$ cat src/rtl/debug_unit_transmit.sv
// Streams PC, GPRs and a data-memory window to uart_tx, one byte per tx_start/tx_done handshake, MSB first.
// Latency: start -> first o_tx_start 1 cycle; each word boundary adds 3 cycles (NEXT, FETCH, CAPTURE).
// Backpressure: holds o_tx_data until i_tx_done, no timeout; DU_TX_CYCLE_COUNT_EN appends a cycle-count word.
module debug_unit_transmit #(
    parameter int NB_DATA     = 32,
    parameter int NB_BYTE     = 8,
    parameter int NB_REGISTER = 5,
    parameter int NB_MEM_ADDR = 5,
    parameter int N_MEM_WORDS = 16,
    parameter int NB_STATE    = 3
) (
    input  logic                   i_clock,
    input  logic                   i_reset,
    input  logic                   i_send_start,
    input  logic [NB_DATA-1:0]     i_pc,
`ifdef DU_TX_CYCLE_COUNT_EN
    input  logic [NB_DATA-1:0]     i_cycle_count,
`endif
    output logic [NB_REGISTER-1:0] o_register_addr,
    input  logic [NB_DATA-1:0]     i_register_data,
    output logic [NB_MEM_ADDR-1:0] o_memory_addr,
    input  logic [NB_DATA-1:0]     i_memory_data,
    output logic [NB_BYTE-1:0]     o_tx_data,
    output logic                   o_tx_start,
    input  logic                   i_tx_done,
    output logic                   o_busy,
    output logic                   o_send_done,
    output logic [NB_STATE-1:0]    o_state
);

    localparam int N_REGS = 2**NB_REGISTER;
`ifdef DU_TX_CYCLE_COUNT_EN
    localparam int N_EXTRA = 1;
`else
    localparam int N_EXTRA = 0;
`endif
    localparam int N_WORDS        = 1 + N_REGS + N_MEM_WORDS + N_EXTRA;
    localparam int NB_IDX         = $clog2(N_WORDS) + 1;
    localparam int BYTES_PER_WORD = NB_DATA / NB_BYTE;
    localparam int NB_BCNT        = (BYTES_PER_WORD > 1) ? $clog2(BYTES_PER_WORD) : 1;

    // Word index: 0 = PC, then GPRs, then memory words, then optional cycle count.
    localparam logic [NB_IDX-1:0]  IDX_REG0  = NB_IDX'(1);
    localparam logic [NB_IDX-1:0]  IDX_MEM0  = NB_IDX'(1 + N_REGS);
    localparam logic [NB_IDX-1:0]  IDX_MEME  = NB_IDX'(1 + N_REGS + N_MEM_WORDS);
    localparam logic [NB_IDX-1:0]  IDX_LAST  = NB_IDX'(N_WORDS - 1);
    localparam logic [NB_BCNT-1:0] BCNT_LAST = NB_BCNT'(BYTES_PER_WORD - 1);

    typedef enum logic [2:0] {
        ST_IDLE    = 3'd0,
        ST_FETCH   = 3'd1,
        ST_CAPTURE = 3'd2,
        ST_SEND    = 3'd3,
        ST_WAIT_TX = 3'd4,
        ST_NEXT    = 3'd5,
        ST_DONE    = 3'd6
    } state_t;

    state_t             state;
    logic [NB_DATA-1:0] shift_dat;
    logic [NB_IDX-1:0]  idx;
    logic [NB_IDX-1:0]  idx_nxt;
    logic [NB_BCNT-1:0] byte_cnt;
    logic [NB_DATA-1:0] capture_dat;
`ifdef DU_TX_CYCLE_COUNT_EN
    logic [NB_DATA-1:0] cycle_q;
`endif

    assign o_state = NB_STATE'(state);
    assign idx_nxt = idx + NB_IDX'(1);

    always_comb begin
        capture_dat = i_register_data;
        if (idx >= IDX_MEM0) begin
            capture_dat = i_memory_data;
        end
`ifdef DU_TX_CYCLE_COUNT_EN
        if (idx == IDX_LAST) begin
            capture_dat = cycle_q;
        end
`endif
    end

    always_ff @(posedge i_clock or negedge i_reset) begin
        if (!i_reset) begin
            state           <= ST_IDLE;
            shift_dat       <= '0;
            idx             <= '0;
            byte_cnt        <= '0;
            o_register_addr <= '0;
            o_memory_addr   <= '0;
            o_tx_data       <= '0;
            o_tx_start      <= 1'b0;
            o_busy          <= 1'b0;
            o_send_done     <= 1'b0;
`ifdef DU_TX_CYCLE_COUNT_EN
            cycle_q         <= '0;
`endif
        end else begin
            case (state)
                ST_IDLE: begin
                    if (i_send_start) begin
                        shift_dat  <= i_pc;
                        o_tx_data  <= i_pc[NB_DATA-1 -: NB_BYTE];
                        o_tx_start <= 1'b1;
                        o_busy     <= 1'b1;
                        idx        <= '0;
                        byte_cnt   <= '0;
`ifdef DU_TX_CYCLE_COUNT_EN
                        cycle_q    <= i_cycle_count;
`endif
                        state      <= ST_SEND;
                    end
                end
                ST_FETCH: begin
                    state <= ST_CAPTURE;
                end
                ST_CAPTURE: begin
                    shift_dat  <= capture_dat;
                    o_tx_data  <= capture_dat[NB_DATA-1 -: NB_BYTE];
                    o_tx_start <= 1'b1;
                    state      <= ST_SEND;
                end
                ST_SEND: begin
                    o_tx_start <= 1'b0;
                    state      <= ST_WAIT_TX;
                end
                ST_WAIT_TX: begin
                    if (i_tx_done) begin
                        shift_dat <= shift_dat << NB_BYTE;
                        if (byte_cnt == BCNT_LAST) begin
                            byte_cnt <= '0;
                            state    <= ST_NEXT;
                        end else begin
                            byte_cnt   <= byte_cnt + NB_BCNT'(1);
                            // Next byte is the one below the current MSB, before the shift lands.
                            o_tx_data  <= shift_dat[NB_DATA-NB_BYTE-1 -: NB_BYTE];
                            o_tx_start <= 1'b1;
                            state      <= ST_SEND;
                        end
                    end
                end
                ST_NEXT: begin
                    if (idx == IDX_LAST) begin
                        o_send_done <= 1'b1;
                        o_busy      <= 1'b0;
                        state       <= ST_DONE;
                    end else begin
                        idx <= idx_nxt;
                        if (idx_nxt < IDX_MEM0) begin
                            o_register_addr <= NB_REGISTER'(idx_nxt - IDX_REG0);
                        end else if (idx_nxt < IDX_MEME) begin
                            o_memory_addr <= NB_MEM_ADDR'(idx_nxt - IDX_MEM0);
                        end
                        state <= ST_FETCH;
                    end
                end
                ST_DONE: begin
                    o_send_done <= 1'b0;
                    state       <= ST_IDLE;
                end
                default: begin
                    o_tx_start  <= 1'b0;
                    o_send_done <= 1'b0;
                    o_busy      <= 1'b0;
                    state       <= ST_IDLE;
                end
            endcase
        end
    end

endmodule

$ cat config.mk
export PLATFORM = ihp-sg13g2
export DESIGN_NAME = debug_unit_transmit
export DESIGN_NICKNAME = d
export VERILOG_FILES = /design/src/rtl/debug_unit_transmit.sv
export SDC_FILE = /design/constraint.sdc
export NUM_CORES = 1
export LEC_CHECK = 0
export BUFFER_PORTS_ARGS = -buffer_cell sg13g2_buf_2
export CORE_ASPECT_RATIO = 1.4
export CORE_MARGIN = 25
export CORE_UTILIZATION = 48
export CTS_BUF_LIST = sg13g2_buf_8
export DETAILED_ROUTE_END_ITERATION = 12
export PLACE_DENSITY = 0.87
export SETUP_SLACK_MARGIN = 0.1
export SLEW_MARGIN = 5
export SYNTH_ARGS = -nofsm -noshare
export SYNTH_HDL_FRONTEND = slang
export SYNTH_SLANG_ARGS = --single-unit
$ cat constraint.sdc
create_clock -name i_clock -period 1 [get_ports i_clock]
set_input_delay 0.25 -clock i_clock [delete_from_list [all_inputs] [get_ports i_clock]]
set_output_delay 0.25 -clock i_clock [all_outputs]
set_load 0.02 [all_outputs]
==> out/results.ini, run 1 <==
[detailed_routing]
vias=4386
drtPass1Iterations=4
antenna_left=0
drt-total-wl_um=22100
avgRoutedWirePerCell_um=34.4
wl_metal3_um=8630
wl_metal2_um=10300
drc=0
dr_wl_metal4_um=3050
drt_iter0_markers=367
vias_per_cell=6.83

[global_routing]
grt_max_degree=17
grt.metal3_usage_pct=15.1
use_metal2_pct=26.2
gr-total-overflow=0
metal4_usage_pct=1.56
grt_pass1_vias=3906
grt_busiest_layer=Metal2
track_usage_pct=10.4
antenna_found_initial=0
grt_pass1_wl_um=29200

[clock_network]
cts_sinks=57
tritoncts=built
ctsHtreeMaxLevel=4
clk_path_buf_depth=2
insertion_delay_ns=0.23
cts_buffers=17
path_clk_slew_ns=0.03
hold_buffers=0
ctsRootBufferMaster=buf_8

[synthesis]
synth_nets=468
synth_comb_area_leader=simple AND/OR/NAND/NOR gates
syn_inst=368
synth_seq_area_share_pct=47.4
yosys_warnings=1
synth.avg_cell_area_um2=16.0
ys_seq_elements=57
yosys.area_share.simple_pct=27.0
muxShareOfSynthArea_pct=4.93
synth_compound_area_share_pct=14.0
ys_types=28
synth_xor_xnor_area_share_pct=0.740
syn_area_mm2=0.00589

[outcome]
outcome=complete, but fails checks
violations=max-fanout violations, negative setup slack

[worst_setup_path]
setup.worst_path.start_class=flip-flop
crit_path_start=o_state[1]$_DFFE_PN0P_
cp_slowest_cell=dfrbpq_2
endpoint=shift_dat[19]$_DFFE_PN0P_
reg2reg_depth=8
worst-r2r-setup-slack_ns=-0.24
cp_max_fo=8
cp_data_required_time_ns=1.07
slowest_delay_ns=0.23
worstSetupPathType=flip-flop to flip-flop
path_cells=buf_2 -> nor2b_2 -> a22oi_1 -> buf_2 -> buf_16 -> buf_16 -> or2_1 -> nand4_1
reg2reg_from=o_state[1]$_DFFE_PN0P_
critPathArrivalTime_ns=1.32
reg2reg_to=shift_dat[19]$_DFFE_PN0P_
end_kind=flip-flop

[run]
cap_violations=0

[placed_design]
dp_hpwl_um=14000
place_area_mm2=0.00776
routabilityCongestion=0.581
port_buffers=123

[floorplanning]
die_h_um=181
die_area_mm2=0.0260
fp-row-count=34
core_mm2=0.0120
die_x_um=144
nWellTaps=0
initial_core_util_pct=49.2
ios=124

[sta]
fin_skew_ns=0.00519
slew_headroom_pct=89.8
hold_violations=0
fin_crit_ns=1.24
clock.fmax_mhz=805
maxSlewViolCount=0
fin_ws_ns=-0.242
rsz0062_at_grt=yes
worst_pin_slew_ns=0.255
drv_fanout=1
finalSetupViolCount=55
min_period_over_period_pct=124

[final_layout]
nets=729
nFillCells=416
layout_common_cells=151 x buf_2, 78 x buf_1, 67 x nand3_1
area_delta_synth_final_pct=60.2
num_antenna_cells=0
drive_gt1_share_pct=42.5
final_area_mm2=0.00943
regArea_mm2=0.00281
utilization_pct=78.8
layout_commonest_cell=buf_2
multi_input_area_mm2=0.00290

[power_and_ir_drop]
ir_drop_v=0.0234
power.leakage_nw=269
powerDensity_mw_per_mm2=1460

[hold_path]
min_path_type=primary input to flip-flop

-- critical path: cells and delay by family (launching register included) --
kind | cells | cell delay (ns)
AO/OA/AOI/OAI | 1 | 0.15
buffers and inverters | 4 | 0.44
flip-flops | 1 | 0.23
AND/OR/NAND/NOR | 3 | 0.27
-- layer usage --
metal   up-vias  part of all wire [%]
Metal3      409                    39
Metal4       12                    14
Metal1     1934                     -
Metal5        -                  0.38
Metal2     2031                    47
-- where the power goes --
group / internal, mW / switching (mW)
sequential: 4.40 / 0.475
combinational: 3.66 / 3.21
clock: 1.28 / 0.767
total: 9.34 / 4.45
-- cell usage after synthesis, drive strengths merged --
cell type | instances | area share [%]
a21oi | 17 | 2.8
nor3 | 5 | 1.1
and2 | 4 | 0.62
or2 | 19 | 2.9
xor2 | 2 | 0.49
nand4 | 19 | 3.5
a22oi | 34 | 6.3
nand3 | 67 | 10
nor4 | 1 | 0.37
inv | 5 | 0.46
a221oi | 9 | 2.2
nand2 | 27 | 3.3
buf | 34 | 5.4
mux2 | 16 | 4.9
nor2 | 24 | 3.1
dfrbpq | 57 | 47
o21ai | 15 | 2.3
nand2b | 1 | 0.25
xnor2 | 1 | 0.25
nor2b | 9 | 1.4
a21o | 2 | 0.43
-- final cells by class --
type | count | share of cell area (%)
Timing Repair Buffer | 276 | 34.0
Multi-Input combinational cell | 272 | 30.7
Sequential cell | 57 | 29.8
Clock buffer | 17 | 4.25
Clock inverter | 15 | 0.866
Inverter | 5 | 0.366
-- state kept, by name, indices dropped and copies added, names as in the netlist --
signal	flops
o_register_addr	5
o_memory_addr	5
byte_cnt	2
o_busy	1
shift_dat	24
o_tx_start	1
o_send_done	1
o_tx_data	8
o_state	3
idx	7
-- cells by family after synthesis --
family,after synthesis
and+or+nand+nor,176
AOI/OAI and AO/OA,77
DFF,57
buffers and inverters,39
muxes,16
xor gates and xnor gates,3
-- through the flow --
| stage | instances | worst slack (ns) | hold slack (ns) | setup TNS, ns | power [mW] |
|---|---|---|---|---|---|
| finish | 642 | -0.242 | 0.217 | -7.05 | 13.8 |
| global placement | 563 | -0.119 | 0.267 | -3.00 | 8.96 |
| CTS | 625 | -0.104 | 0.207 | -2.62 | 12.7 |
| detailed placement | 563 | -0.169 | 0.269 | -4.58 | 9.16 |
| global route | 642 | -0.317 | 0.207 | -10.04 | 14.3 |
| floorplan | 368 | -0.0808 | 0.283 | -0.780 | 7.60 |
-- timing repair --
action / 4_1_cts / 5_1_grt
endpoints found under the hold margin: 0 / 0
setup buffers: 30 / 17
pin swaps: 69 / 49
endpoints found under the setup margin: 57 / 60
resized for setup: 84 / 33
-- worst min path at each step --
stage / start / end / slack (ns) / depth (start not counted)
after global placement: o_memory_addr[4]$_DFFE_PN0P_ / o_memory_addr[4]$_DFFE_PN0P_ / 0.27 / 1
after detailed placement: o_memory_addr[4]$_DFFE_PN0P_ / o_memory_addr[4]$_DFFE_PN0P_ / 0.27 / 1
after global routing: i_register_data[4] / shift_dat[4]$_DFFE_PN0P_ / 0.21 / 3
after floorplan: byte_cnt[1]$_DFFE_PN0P_ / byte_cnt[1]$_DFFE_PN0P_ / 0.28 / 2
after CTS: i_register_data[2] / shift_dat[2]$_DFFE_PN0P_ / 0.21 / 3
final: i_register_data[4] / shift_dat[4]$_DFFE_PN0P_ / 0.22 / 3
No activity file was read; power rests on OpenSTA's default activity.
==> run 2, diff against run 1 <==
- CELL_PAD_IN_SITES_DETAIL_PLACEMENT: default -> 0
- CELL_PAD_IN_SITES_GLOBAL_PLACEMENT: default -> 1
- CORE_UTILIZATION: 48 -> 36
- PLACE_DENSITY: 0.87 -> 0.85
==> run 2 against run 1 <==
Net effect:
- the run still ends with max-fanout violations, negative setup slack unresolved
- die area grew 22%
- combinational power shrank 14%
- worst hold slack better by 0.00090 ns
- cell area is 3.3% lower
- clock power down 2%
- highest routed layer is now Metal4
==> out/results.ini, run 2 (same netlist as run 1, synthesis figures left out) <==
[outcome]
outcome=complete, but fails checks
violations=max-fanout violations, negative setup slack

[detailed_routing]
avgRoutedWirePerCell_um=28.7  ; -16%
drc=0  ; unchanged
drtPass1Iterations=4  ; unchanged
drt_iter0_markers=205  ; -44%
antenna_left=0  ; unchanged
drt-total-wl_um=17800  ; -19%
vias=3650  ; -17%
vias_per_cell=5.87  ; -14%

[placed_design]
routabilityCongestion=0.585  ; +0.67%
dp_hpwl_um=14400  ; +3.3%
dp_cells=569  ; +1.1%
port_buffers=123  ; unchanged
place_area_mm2=0.00784  ; +0.93%

[floorplanning]
die_area_mm2=0.0318  ; +22%
die_x_um=158  ; +10%
ios=124  ; unchanged
nWellTaps=0  ; unchanged
initial_core_util_pct=37.1  ; -12 points
die_h_um=201  ; +11%
core_mm2=0.0159  ; +32%
fp-row-count=39  ; +15%

[worst_setup_path]
critPathArrivalTime_ns=1.18  ; -0.14 ns
setup.worst_path.start_class=flip-flop
worstSetupPathType=flip-flop to flip-flop
cp_data_required_time_ns=1.10  ; +0.03 ns
reg2reg_to=o_tx_data[6]$_DFFE_PN0P_
worst-r2r-setup-slack_ns=-0.08  ; +0.16 ns
reg2reg_from=idx[6]$_DFFE_PN0P_
end_kind=flip-flop
cp_max_fo=8  ; unchanged
reg2reg_depth=6  ; -2

[hold_path]
min_path_cells=3  ; unchanged
min_path_type=primary input to flip-flop
hold-path-endpoint=shift_dat[1]$_DFFE_PN0P_
worstHoldStart=i_register_data[1]

[global_routing]
gr-total-overflow=0  ; unchanged
grt_max_degree=17  ; unchanged
track_usage_pct=7.58  ; -2.8 points
antenna_found_initial=0  ; unchanged
grt_pass1_wl_um=26200  ; -10%
grt_pass1_vias=3765  ; -3.6%

[sta]
maxSlewViolCount=0  ; unchanged
fin_skew_ns=0.00700  ; +0.00181 ns
finalSetupViolCount=43  ; -22%
drv_fanout=1  ; unchanged
fin_setup_tns_ns=-1.52  ; +5.53 ns
fin_ws_ns=-0.0815  ; +0.161 ns
rsz0062_at_grt=yes
min_period_over_period_pct=108  ; -16 points
fin_crit_ns=1.08  ; -0.161 ns
hold_violations=0  ; unchanged
slew_headroom_pct=90.4  ; +0.60 points
clock.fmax_mhz=925  ; +15%
worst_pin_slew_ns=0.240  ; -0.0150 ns

[power_and_ir_drop]
p_int_mw=8.97  ; -4.0%
netSwitchingPower_mw=3.76  ; -15%
pwr-share-comb_pct=46.5  ; -3.3 points
p_sw_share_pct=29.5  ; -2.7 points
power.leakage_nw=499  ; +86%
seqPwrFrac_pct=37.7  ; +2.3 points
powerDensity_mw_per_mm2=1400  ; -4.5%
clkPwrFrac_pct=15.8  ; +1.0 points
ir_drop_v=0.00953  ; -59%

[clock_network]
ctsHtreeMaxLevel=4  ; unchanged
clk_path_buf_depth=2  ; unchanged
insertion_delay_ns=0.23  ; about the same
cts_sinks=57  ; unchanged
tritoncts=built
hold_buffers=0  ; unchanged
cts_buffers=17  ; unchanged
path_clk_slew_ns=0.03  ; about the same
ctsRootBufferMaster=buf_8

[final_layout]
largest_registers=shift_dat (24), o_tx_data (8), idx (7)
final_cells=622  ; -3.1%
nets=709  ; -2.7%
largest_reg_flops=24  ; unchanged
layout_commonest_cell=buf_2
final_area_mm2=0.00912  ; -3.3%
top_register=shift_dat
num_antenna_cells=0  ; unchanged
area_delta_synth_final_pct=54.9
drive_gt1_share_pct=40.0  ; -2.5 points
layout_common_cells=147 x buf_2, 67 x nand3_1, 65 x buf_1

[run]
cap_violations=0  ; unchanged

[run 2: repair_timing]
item                                    in CTS  in global routing
setup buffers                               14                  7
endpoints found under the setup margin      59                 60
pin swaps                                   61                 31
gates resized for setup                     57                 36
[run 2: worst max-delay path: stages (launching register included)]
cell,delay (ns)
dfrbpq_2,0.19
nor3_2,0.12
a21oi_2,0.13
buf_8,0.12
mux2_1,0.14
a221oi_1,0.17
a21oi_1,0.08
[run 2: final cells by class]
type | instances | area [um^2]
clock buffer | 17 | 401
clock inverter | 15 | 81.6
inverter | 5 | 45.4
multi-input combinational | 272 | 2840
fill | 859 | 6730
timing repair buffer | 256 | 2940
sequential | 57 | 2810
[run 2: through the flow]
step                setup WS, ns  hold slack, ns  util [%]  power (mW)
floorplan                -0.0808           0.283         -        7.60
global placement          -0.126           0.266      49.4        9.16
detailed placement        -0.159           0.266      49.4        9.27
CTS                      -0.0712           0.208      55.4        12.1
global route              -0.158           0.210      57.5        13.4
finish                   -0.0815           0.218      57.5        12.7
[run 2: worst max-delay path by stage]
stage / endpoint / startpoint / depth (start not counted)
after floorplan: o_memory_addr[2]$_DFFE_PN0P_ / o_state[2]$_DFFE_PN0P_ / 5
after global placement: shift_dat[22]$_DFFE_PN0P_ / i_send_start / 7
after detailed placement: shift_dat[21]$_DFFE_PN0P_ / i_send_start / 7
after CTS: o_tx_data[6]$_DFFE_PN0P_ / idx[6]$_DFFE_PN0P_ / 6
after global routing: o_tx_data[0]$_DFFE_PN0P_ / o_state[1]$_DFFE_PN0P_ / 7
final: o_tx_data[6]$_DFFE_PN0P_ / idx[6]$_DFFE_PN0P_ / 6
[run 2: power groups by stage]
stage | clock, mW | combinational [mW] | sequential, mW
2_1_floorplan | 0 | 2.78 | 4.82
3_3_place_gp | 0 | 4.40 | 4.76
3_5_place_dp | 0 | 4.48 | 4.79
4_1_cts | 2.04 | 5.29 | 4.78
5_1_grt | 2.14 | 6.41 | 4.87
6_report | 2.01 | 5.92 | 4.79
[run 2: per-layer routing]
metal   track usage [%]  up-vias  wire length [um]
Metal5                0        -                 0
Metal4            0.259        0               634
Metal3             12.4       90              8340
Metal2             18.3     1667              8870
Metal1                -     1893                 -
